==> src/rtl/fifo_spi_pkg.sv <==
// Shared definitions for the fifo_spi write-port scheduler.
//   state_e    : scheduler FSM encoding (2'b11 is unused and recovers to S_IDLE)
//   DATA_W_DEF : default fifo_spi word width
//   GAP_W_DEF  : default width of the gap_cycles field
package fifo_spi_pkg;

  typedef enum logic [1:0] {
    S_IDLE  = 2'd0,
    S_WRITE = 2'd1,
    S_GAP   = 2'd2
  } state_e;

  localparam int DATA_W_DEF = 32;
  localparam int GAP_W_DEF  = 32;

endpackage

==> src/rtl/fifo_spi_sched_rr_pick.sv <==
// rr_pick: combinational round-robin picker.
//   req  in  N_REQ  request vector
//   last in  ID_W   index granted last time; the scan starts at last+1
//   any  out 1      at least one request is set
//   win  out ID_W   first set request found scanning last+1, last+2, ... (wrapping)
module rr_pick #(
  parameter  int N_REQ = 4,
  localparam int ID_W  = $clog2(N_REQ)
) (
  input  logic [N_REQ-1:0] req,
  input  logic [ID_W-1:0]  last,
  output logic             any,
  output logic [ID_W-1:0]  win
);

  int               idx;
  logic [ID_W-1:0]  idx_l;

  always_comb begin
    any   = 1'b0;
    win   = '0;
    idx   = 0;
    idx_l = '0;
    // Walk from the farthest candidate (last itself) back to the nearest
    // (last+1); later hits overwrite earlier ones, so the nearest set request wins.
    for (int k = N_REQ; k >= 1; k--) begin
      idx   = (int'(last) + k) % N_REQ;
      idx_l = ID_W'(idx);
      if (req[idx_l]) begin
        any = 1'b1;
        win = idx_l;
      end
    end
  end

endmodule

==> src/rtl/fifo_spi_sched.sv <==
// fifo_spi_sched: round-robin scheduler sharing the fifo_spi write port
// (we/din) between N_REQ producers, with a programmable minimum gap between
// writes and an MCU hold-off (spi_block).
//   clk        in   system clock, rising edge
//   nrst       in   asynchronous reset, active-low
//   enable     in   1 = new grants allowed
//   gap_cycles in   idle spacing between writes, sampled when leaving WRITE
//   spi_block  in   MCU busy, asynchronous (synchronized here)
//   req        in   per-requester request, held until ack
//   data       in   requester i word at data[i*DATA_W +: DATA_W]
//   ack        out  one-cycle pulse per written word
//   we         out  fifo_spi write strobe
//   din        out  fifo_spi write data, held after the strobe
//   grant_id   out  index of the last granted requester
//   busy       out  FSM not in IDLE
//   words_sent out  write count, wraps
module fifo_spi_sched
  import fifo_spi_pkg::*;
#(
  parameter  int N_REQ       = 4,
  parameter  int DATA_W      = DATA_W_DEF,
  parameter  int GAP_W       = GAP_W_DEF,
  parameter  int SYNC_STAGES = 2,
  localparam int ID_W        = $clog2(N_REQ)
) (
  input  logic                    clk,
  input  logic                    nrst,
  input  logic                    enable,
  input  logic [GAP_W-1:0]        gap_cycles,
  input  logic                    spi_block,
  input  logic [N_REQ-1:0]        req,
  input  logic [N_REQ*DATA_W-1:0] data,
  output logic [N_REQ-1:0]        ack,
  output logic                    we,
  output logic [DATA_W-1:0]       din,
  output logic [ID_W-1:0]         grant_id,
  output logic                    busy,
  output logic [31:0]             words_sent
);

  state_e                 state_q, state_d;
  logic [GAP_W-1:0]       cnt_q, cnt_d;
  logic [SYNC_STAGES-1:0] sync_q, sync_d;
  logic [ID_W-1:0]        last_grant_q, last_grant_d;
  logic [ID_W-1:0]        grant_id_q, grant_id_d;
  logic [N_REQ-1:0]       ack_q, ack_d;
  logic                   we_q, we_d;
  logic                   busy_q, busy_d;
  logic [DATA_W-1:0]      din_q, din_d;
  logic [31:0]            words_sent_q, words_sent_d;

  logic                   blk_s;
  logic                   any;
  logic [ID_W-1:0]        win;

  rr_pick #(.N_REQ(N_REQ)) u_pick (
    .req  (req),
    .last (last_grant_q),
    .any  (any),
    .win  (win)
  );

  assign blk_s = sync_q[SYNC_STAGES-1];

  always_comb begin
    sync_d       = {sync_q[SYNC_STAGES-2:0], spi_block};
    state_d      = state_q;
    cnt_d        = cnt_q;
    last_grant_d = last_grant_q;
    grant_id_d   = grant_id_q;
    ack_d        = '0;
    we_d         = 1'b0;
    din_d        = din_q;
    words_sent_d = words_sent_q;

    case (state_q)
      S_IDLE: begin
        if (enable && any && !blk_s) begin
          din_d        = data[int'(win)*DATA_W +: DATA_W];
          grant_id_d   = win;
          last_grant_d = win;
          ack_d[win]   = 1'b1;
          we_d         = 1'b1;
          state_d      = S_WRITE;
        end
      end
      S_WRITE: begin
        // The word is committed once WRITE has been visible for its cycle.
        cnt_d        = gap_cycles;
        words_sent_d = words_sent_q + 32'd1;
        state_d      = S_GAP;
      end
      S_GAP: begin
        if (cnt_q == '0) state_d = S_IDLE;
        else             cnt_d   = cnt_q - 1'b1;
      end
      default: state_d = S_IDLE;
    endcase

    busy_d = (state_d != S_IDLE);
  end

  always_ff @(posedge clk or negedge nrst) begin
    if (!nrst) begin
      state_q      <= S_IDLE;
      cnt_q        <= '0;
      sync_q       <= '0;
      last_grant_q <= ID_W'(N_REQ - 1);
      grant_id_q   <= '0;
      ack_q        <= '0;
      we_q         <= 1'b0;
      busy_q       <= 1'b0;
      din_q        <= '0;
      words_sent_q <= '0;
    end else begin
      state_q      <= state_d;
      cnt_q        <= cnt_d;
      sync_q       <= sync_d;
      last_grant_q <= last_grant_d;
      grant_id_q   <= grant_id_d;
      ack_q        <= ack_d;
      we_q         <= we_d;
      busy_q       <= busy_d;
      din_q        <= din_d;
      words_sent_q <= words_sent_d;
    end
  end

  assign ack        = ack_q;
  assign we         = we_q;
  assign din        = din_q;
  assign grant_id   = grant_id_q;
  assign busy       = busy_q;
  assign words_sent = words_sent_q;

endmodule
==> config.mk <==
export PLATFORM = asap7
export DESIGN_NAME = fifo_spi_sched
export DESIGN_NICKNAME = d
export VERILOG_FILES = /design/src/rtl/fifo_spi_pkg.sv /design/src/rtl/fifo_spi_sched_rr_pick.sv /design/src/rtl/fifo_spi_sched.sv
export SDC_FILE = /design/constraint.sdc
export NUM_CORES = 1
export LEC_CHECK = 0
export BUFFER_PORTS_ARGS = -buffer_cell BUFx2_ASAP7_75t_R
export CAP_MARGIN = 20
export CORE_MARGIN = 1
export CORE_UTILIZATION = 53
export CORNER = BC
export DETAILED_ROUTE_END_ITERATION = 12
export GPL_TIMING_DRIVEN = 0
export PLACE_DENSITY = 0.82
export SLEW_MARGIN = 30
export SYNTH_ARGS = -nofsm -noshare
export SYNTH_HDL_FRONTEND = slang
export SYNTH_SLANG_ARGS = --single-unit
==> constraint.sdc <==
# times in ps, capacitances in fF
create_clock -name clk -period 300 [get_ports clk]
set_input_delay 30 -clock clk [delete_from_list [all_inputs] [get_ports clk]]
set_output_delay 30 -clock clk [all_outputs]
set_load 5 [all_outputs]
==> flow_results.xml, run 1 <==
<?xml version="1.0" encoding="UTF-8"?>
<metrics>
  <group name="worst_setup_path">
    <metric name="worst_r2r_path_depth" unit="">7</metric>
    <metric name="timing.critical_path.to_type" unit="">register</metric>
    <metric name="worstPathMaxFanout" unit="">10</metric>
    <metric name="critPathCapture" unit="">cnt_q[18]</metric>
    <metric name="timing.rr.end" unit="">cnt_q[18]</metric>
    <metric name="start_kind" unit="">register</metric>
    <metric name="setup.worst_path.start" unit="">cnt_q[0]</metric>
    <metric name="start_to_end_type_of_the_worst_setup_path" unit="">reg -&gt; reg</metric>
    <metric name="r2r-start" unit="">cnt_q[0]</metric>
    <metric name="crit_arrival" unit="ps">305</metric>
    <metric name="timing.reg2reg.setup_slack" unit="ps">43</metric>
    <metric name="required" unit="ps">348</metric>
  </group>
  <group name="timing">
    <metric name="final_hold_viol_count" unit="">0</metric>
    <metric name="setup_viol_count_final" unit="">0</metric>
    <metric name="period_needed" unit="ps">257</metric>
    <metric name="clock.fmax" unit="MHz">3880</metric>
    <metric name="hold_slack" unit="ps">2.23</metric>
    <metric name="setup_tns" unit="ps">0</metric>
    <metric name="worstMarginPinSlew" unit="ps">98.4</metric>
    <metric name="fin_crit_sh" unit="">0.858</metric>
    <metric name="rsz0062_at_grt" unit="">no</metric>
    <metric name="max_slew_margin" unit="">0.692</metric>
    <metric name="slew_violations" unit="">0</metric>
    <metric name="finClkSkew" unit="ps">5.80</metric>
    <metric name="post-route-worst-setup-slack" unit="ps">42.6</metric>
  </group>
  <group name="power">
    <metric name="clkPwrFrac" unit="">0.109</metric>
    <metric name="sequentialPowerShare" unit="">0.312</metric>
    <metric name="part_of_the_power_in_combinational_logic" unit="">0.578</metric>
    <metric name="power_leakage" unit="nW">62.2</metric>
    <metric name="power.internal" unit="mW">1.63</metric>
    <metric name="power.switching_fraction" unit="">0.445</metric>
    <metric name="power-per-cell-area" unit="nW/um2">22500</metric>
    <metric name="report.power.total" unit="mW">2.94</metric>
    <metric name="power_switching" unit="mW">1.31</metric>
    <metric name="power.ir.vdd_worst" unit="uV">5820</metric>
  </group>
  <group name="cts">
    <metric name="clkLatencyLatePin" unit="ps">54</metric>
    <metric name="total_clock_buffers_created_by_cts" unit="">9</metric>
    <metric name="clock_root_buffer" unit="">BUFx4</metric>
    <metric name="cts.clk_slew.worst_paths" unit="ps">27</metric>
    <metric name="htree_levels" unit="">3</metric>
    <metric name="cts_sinks" unit="">109</metric>
    <metric name="tritoncts" unit="">built</metric>
    <metric name="post_cts_resized" unit="">0</metric>
    <metric name="ctsLongestPathBuffers" unit="">2</metric>
  </group>
  <group name="routing">
    <metric name="route.vias.total" unit="">9019</metric>
    <metric name="route.detailed.drc" unit="">0</metric>
    <metric name="drtAntennaViolNets" unit="">0</metric>
    <metric name="drt-wirelength-per-cell" unit="um">2.26</metric>
    <metric name="drt-initial-drc-count" unit="">315</metric>
    <metric name="first_pass_iters" unit="">4</metric>
    <metric name="post_drt_via_cell_ratio" unit="">7.49</metric>
    <metric name="final_routed_wirelength" unit="um">2720</metric>
  </group>
  <group name="floorplan">
    <metric name="io_pins" unit="">240</metric>
    <metric name="die_footprint" unit="um2">250</metric>
    <metric name="floorplan.rows" unit="">50</metric>
    <metric name="die_width" unit="um">15.8</metric>
    <metric name="die-height" unit="um">15.8</metric>
    <metric name="core_area" unit="um2">186</metric>
    <metric name="start_util" unit="">0.543</metric>
  </group>
  <group name="yosys">
    <metric name="synth-compound-area-share" unit="">0.308</metric>
    <metric name="synthesis.area" unit="um2">101</metric>
    <metric name="main_combinational_cell_family_by_area_after_synthesis" unit="">compound AO/OA/AOI/OAI gates</metric>
    <metric name="ys_types" unit="">35</metric>
    <metric name="netlist.area_leader.share" unit="">0.409</metric>
    <metric name="area_share_of_fa_ha_maj_cells_after_synthesis" unit="">0</metric>
    <metric name="netlist_instances" unit="">725</metric>
    <metric name="ys_async_sr_fraction" unit="">1.00</metric>
    <metric name="synth-seq-cells" unit="">109</metric>
    <metric name="synth-seq-area-share" unit="">0.409</metric>
    <metric name="yosys_warnings" unit="">1</metric>
    <metric name="synth-xor-area-share" unit="">0.0447</metric>
    <metric name="synth_top_flop_cell" unit="">DFFASRHQNx1</metric>
    <metric name="synth_area_per_cell" unit="um2">0.139</metric>
    <metric name="synth_largest_area_cell" unit="">DFFASRHQNx1</metric>
    <metric name="synth_simple_gate_area_frac" unit="">0.145</metric>
    <metric name="post_synth_main_area_contributors" unit="">DFFASRHQNx1, OA211x2, AO21x1</metric>
  </group>
  <group name="placed_design">
    <metric name="preCtsSetupSlack" unit="ps">53.3</metric>
    <metric name="routabilityCongestion" unit="">0.616</metric>
    <metric name="io_buffers" unit="">239</metric>
    <metric name="detailedPlacementHpwl" unit="um">2140</metric>
  </group>
  <group name="finish">
    <metric name="multi_input_comb_area" unit="um2">50.3</metric>
    <metric name="diodes" unit="">0</metric>
    <metric name="layout.area.seq" unit="um2">41.3</metric>
    <metric name="post-route-util" unit="">0.702</metric>
    <metric name="finish.net_count" unit="">1267</metric>
    <metric name="area_delta_synth_final" unit="%">29.2</metric>
    <metric name="layout.filler_cells" unit="">1038</metric>
    <metric name="post_route_cells_drive_above_1_share" unit="">0.441</metric>
  </group>
  <group name="grt">
    <metric name="global_route.usage.total" unit="">0.130</metric>
    <metric name="grt_max_degree" unit="">40</metric>
    <metric name="first_global_vias" unit="">8319</metric>
    <metric name="grt_pass1_wl" unit="um">4160</metric>
    <metric name="grt_remaining_overflow" unit="">0</metric>
  </group>
  <group name="run_status">
    <metric name="run_status" unit="">completed</metric>
  </group>
  <group name="flow_run">
    <metric name="maxCapViolCount" unit="">0</metric>
  </group>
  <group name="worst_hold_path">
    <metric name="min_path_type" unit="">in -&gt; reg</metric>
  </group>
</metrics>
==> kinds of logic (layout without fill, tap and decap cells) <==
logic type                after synthesis  in the layout
AOI/OAI and AO/OA                     261            261
buffers and inverters                 172            443
and+or+nand+nor                       154            154
DFF                                   109            109
xor gates and xnor gates               28             28
other                                   1            109
==> sequential cells by signal (all words and copies together), names as in the netlist <==
register / cells
cnt_q: 32
din: 32
words_sent: 32
ack: 4
grant_id: 2
last_grant_q: 2
state_q: 2
sync_q: 2
busy: 1
==> timing repair <==
item / 4_1_cts / 5_1_grt
hold endpoints to repair: 44 / 1
hold buffers: 13 / 1
setup buffers: 0 / 0
==> power groups by stage <==
stage	Sequential (mW)	Clock (mW)	Combinational, mW
finish	0.918	0.322	1.70
global route	0.928	0.339	1.76
CTS	0.916	0.323	1.69
detailed placement	0.932	0	1.68
global placement	0.930	0	1.67
floorplan	0.911	0	1.35
==> layout by cell type, fill, tap and decap left out, types with 10 or more instances in the layout <==
master and n:
OA222x2 32, AND4x1 17, OA211x2 68, AND2x2 16, DFFASRHQNx1 109, XNOR2x2 26
NAND2x1 15, OR3x1 37, INVx1 109, BUFx2 308, AND3x1 18, AO32x1 26
TIEHIx1 109, AOI21x1 19, AO21x1 79, AO22x1 10, NOR2x1 18
==> cells in the mapped netlist, drive strengths merged, types with 16 or more instances <==
library cell,count
NOR2,18
OA211,68
AND4,17
BUF,61
AOI21,19
INV,111
AND2,16
DFFASRHQN,109
OR3,37
OA222,32
AO21,79
AO32,26
XNOR2,28
AND3,18
==> worst max-delay path: stages, from the launching register on <==
cell and delay (ps):
DFFASRHQNx1 62, AND5x1 38, BUFx3 23, NAND2x1 12, OR5x1 34, BUFx2 27, BUFx2 27, AO32x1 26
==> worst min-delay path by stage <==
stage	slack, ps	start	cells after the start	to
floorplan	4	nrst	0	last_grant_q[0]
global placement	31	sync_q[0]	1	sync_q[1]
detailed placement	31	sync_q[0]	1	sync_q[1]
CTS	0.1	gap_cycles[8]	4	cnt_q[8]
global route	0.9	gap_cycles[3]	4	cnt_q[3]
finish	2	gap_cycles[3]	4	cnt_q[3]
==> per-layer routing <==
metal  up-vias  global-route usage  wire length (um)
M7           -                   0                 0
M6           0                   0                 0
M5           0              0.0387               121
M4         113              0.0709               463
M3         788               0.257              1280
M2        4811               0.275               856
M1        3307                   -                 -
==> stage by stage <==
step | instances | cell area (um2)
global route | 1204 | 131
global placement | 1172 | 126
CTS | 1203 | 130
finish | 1204 | 131
detailed placement | 1174 | 127
floorplan | 833 | 106
==> cell type report <==
type / count / area share
Clock buffer: 9 / 0.00704
Clock inverter: 7 / 0.0143
Inverter: 111 / 0.0374
Sequential cell: 109 / 0.317
Multi-Input combinational cell: 443 / 0.385
Tie cell: 109 / 0.0365
Timing Repair Buffer: 255 / 0.146
Tap cell: 100 / 0.0223
Buffer: 61 / 0.0346
No activity file was read; power rests on OpenSTA's default activity.
==> inputs of run 2 (changes only) <==
- REMOVE_ABC_BUFFERS: default -> 1
==> flow_results.xml, run 2 (same netlist as run 1, synthesis figures left out) <==
<?xml version="1.0" encoding="UTF-8"?>
<metrics>
  <group name="run_status">
    <metric name="run_status" unit="">completed</metric>
  </group>
  <group name="timing">
    <metric name="finClkSkew" unit="ps">5.11</metric>
    <metric name="final_hold_viol_count" unit="">0</metric>
    <metric name="worstMarginPinSlew" unit="ps">151</metric>
    <metric name="hold_slack" unit="ps">2.86</metric>
    <metric name="period_needed" unit="ps">294</metric>
    <metric name="fin_crit_sh" unit="">0.980</metric>
    <metric name="setup_viol_count_final" unit="">0</metric>
    <metric name="setup_tns" unit="ps">0</metric>
    <metric name="slew_violations" unit="">0</metric>
    <metric name="clock.fmax" unit="MHz">3400</metric>
    <metric name="rsz0062_at_grt" unit="">no</metric>
    <metric name="max_slew_margin" unit="">0.528</metric>
  </group>
  <group name="finish">
    <metric name="finish.net_count" unit="">1222</metric>
    <metric name="post_route_cells_drive_above_1_share" unit="">0.422</metric>
    <metric name="layout.filler_cells" unit="">978</metric>
    <metric name="layoutNonFillerInstCount" unit="">1159</metric>
    <metric name="mostFrequentLayoutCells" unit="">BUFx2, DFFASRHQNx1, TIEHIx1</metric>
    <metric name="area_delta_synth_final" unit="%">26.9</metric>
    <metric name="layout.cells.most_common" unit="">BUFx2</metric>
    <metric name="diodes" unit="">0</metric>
    <metric name="multi_input_comb_area" unit="um2">50.8</metric>
    <metric name="layout.area.seq" unit="um2">41.3</metric>
  </group>
  <group name="power">
    <metric name="sequentialPowerShare" unit="">0.317</metric>
    <metric name="clkPwrFrac" unit="">0.102</metric>
    <metric name="power_leakage" unit="nW">61.6</metric>
    <metric name="part_of_the_power_in_combinational_logic" unit="">0.582</metric>
    <metric name="power.switching_fraction" unit="">0.438</metric>
    <metric name="power_switching" unit="mW">1.28</metric>
    <metric name="power.internal" unit="mW">1.65</metric>
    <metric name="power-per-cell-area" unit="nW/um2">22900</metric>
    <metric name="power.ir.vdd_worst" unit="uV">5520</metric>
  </group>
  <group name="cts">
    <metric name="clkLatencyLatePin" unit="ps">52</metric>
    <metric name="total_clock_buffers_created_by_cts" unit="">9</metric>
    <metric name="clock_root_buffer" unit="">BUFx4</metric>
    <metric name="cts.clk_slew.worst_paths" unit="ps">26</metric>
    <metric name="tritoncts" unit="">built</metric>
    <metric name="ctsLongestPathBuffers" unit="">2</metric>
    <metric name="cts_sinks" unit="">109</metric>
    <metric name="htree_levels" unit="">3</metric>
  </group>
  <group name="routing">
    <metric name="final_routed_wirelength" unit="um">2620</metric>
    <metric name="route.vias.total" unit="">8940</metric>
    <metric name="first_pass_iters" unit="">4</metric>
    <metric name="drt-wirelength-per-cell" unit="um">2.26</metric>
    <metric name="m4WireLength" unit="um">469</metric>
    <metric name="dr_wl_m3" unit="um">1220</metric>
    <metric name="drt-m2-wl" unit="um">827</metric>
    <metric name="drt-initial-drc-count" unit="">299</metric>
    <metric name="drtAntennaViolNets" unit="">0</metric>
    <metric name="post_drt_via_cell_ratio" unit="">7.71</metric>
    <metric name="route.detailed.drc" unit="">0</metric>
  </group>
  <group name="placed_design">
    <metric name="routabilityCongestion" unit="">0.596</metric>
    <metric name="post_placement_cell_count" unit="">1127</metric>
    <metric name="detailedPlacementHpwl" unit="um">1910</metric>
    <metric name="io_buffers" unit="">239</metric>
  </group>
  <group name="floorplan">
    <metric name="io_pins" unit="">240</metric>
    <metric name="die-height" unit="um">15.8</metric>
    <metric name="core_area" unit="um2">186</metric>
    <metric name="start_util" unit="">0.543</metric>
    <metric name="die_footprint" unit="um2">250</metric>
    <metric name="floorplan.rows" unit="">50</metric>
    <metric name="die_width" unit="um">15.8</metric>
  </group>
  <group name="worst_setup_path">
    <metric name="start_to_end_type_of_the_worst_setup_path" unit="">reg -&gt; reg</metric>
    <metric name="start_kind" unit="">register</metric>
    <metric name="timing.critical_path.to_type" unit="">register</metric>
    <metric name="required" unit="ps">336</metric>
    <metric name="crit_arrival" unit="ps">330</metric>
    <metric name="worstPathMaxFanout" unit="">15</metric>
  </group>
  <group name="grt">
    <metric name="grt_max_degree" unit="">67</metric>
    <metric name="grt_pass1_wl" unit="um">4000</metric>
    <metric name="grt_remaining_overflow" unit="">0</metric>
    <metric name="first_global_vias" unit="">8210</metric>
    <metric name="global_route.usage.total" unit="">0.124</metric>
  </group>
  <group name="worst_hold_path">
    <metric name="min_path_type" unit="">in -&gt; reg</metric>
  </group>
  <group name="flow_run">
    <metric name="maxCapViolCount" unit="">0</metric>
  </group>
</metrics>
[run 2: cell types whose count changed in the layout (fill, tap and decap cells not counted), sizes merged]
cell and change:
BUF -48, CKINVDC -4, INV +4, NAND2 +1, OA211 +1, OR5 +1
[run 2: worst paths after layout]
check,startpoint,to,slack [ps],cells after the start
min in group asynchronous,nrst,words_sent[17],9,4
worst max register to register,cnt_q[0],cnt_q[6],6,6
max in group asynchronous,nrst,din[21],241,5
worst min register to register,sync_q[0],sync_q[1],30,1
worst max-delay path,cnt_q[0],cnt_q[6],6,6
worst min-delay path,gap_cycles[19],cnt_q[19],3,4
[run 2: area by class of cell]
| cell class | count | share of cell area |
|---|---|---|
| Timing Repair Buffer | 268 | 0.169 |
| Tap cell | 100 | 0.0227 |
| Sequential cell | 109 | 0.322 |
| Multi-Input combinational cell | 446 | 0.396 |
| Tie cell | 109 | 0.0372 |
| Clock inverter | 7 | 0.00705 |
| Clock buffer | 9 | 0.00717 |
| Inverter | 111 | 0.0383 |
[run 2: power groups by stage]
stage	logic, mW	clock network (mW)	registers, mW
3_3_place_gp	1.66	0	0.939
5_1_grt	1.76	0.313	0.940
3_5_place_dp	1.67	0	0.940
4_1_cts	1.69	0.301	0.926
6_report	1.70	0.297	0.928
2_1_floorplan	1.33	0	0.918
[run 2: metal layers]
layer  GRT usage  vias up  part of all wire
M4        0.0730      111              0.18
M6             0        0                 0
M1             -     3228                 -
M2         0.263     4723              0.32
M3         0.237      878              0.46
M5        0.0375        0             0.042
M7             0        -                 0
[run 2: timing repair]
action | in CTS | in global routing
gates cloned | 1 | 2
gates resized for setup | 5 | 1
hold buffers | 11 | 0
hold endpoints to repair | 21 | 0
setup buffers | 2 | 0
endpoints found under the setup margin | 45 | 35
pin swaps | 3 | 1
[run 2: worst max-delay path, stage by stage, from the launching register on]
cell and delay, ps:
DFFASRHQNx1 60, AND5x1 57, NAND2x1 21, OR5x2 60, NAND2x1 34, INVx2 25, AOI22x1 15
[run 2: per-stage QoR]
stage | utilization | setup WS (ps) | power [mW] | cell area, um2
2_1_floorplan | - | -194 | 2.25 | 101
3_3_place_gp | 0.654 | -324 | 2.60 | 122
3_5_place_dp | 0.672 | -61.2 | 2.61 | 125
4_1_cts | 0.688 | 0.501 | 2.91 | 128
5_1_grt | 0.690 | 2.33 | 3.02 | 128
6_report | 0.690 | 6.09 | 2.93 | 128
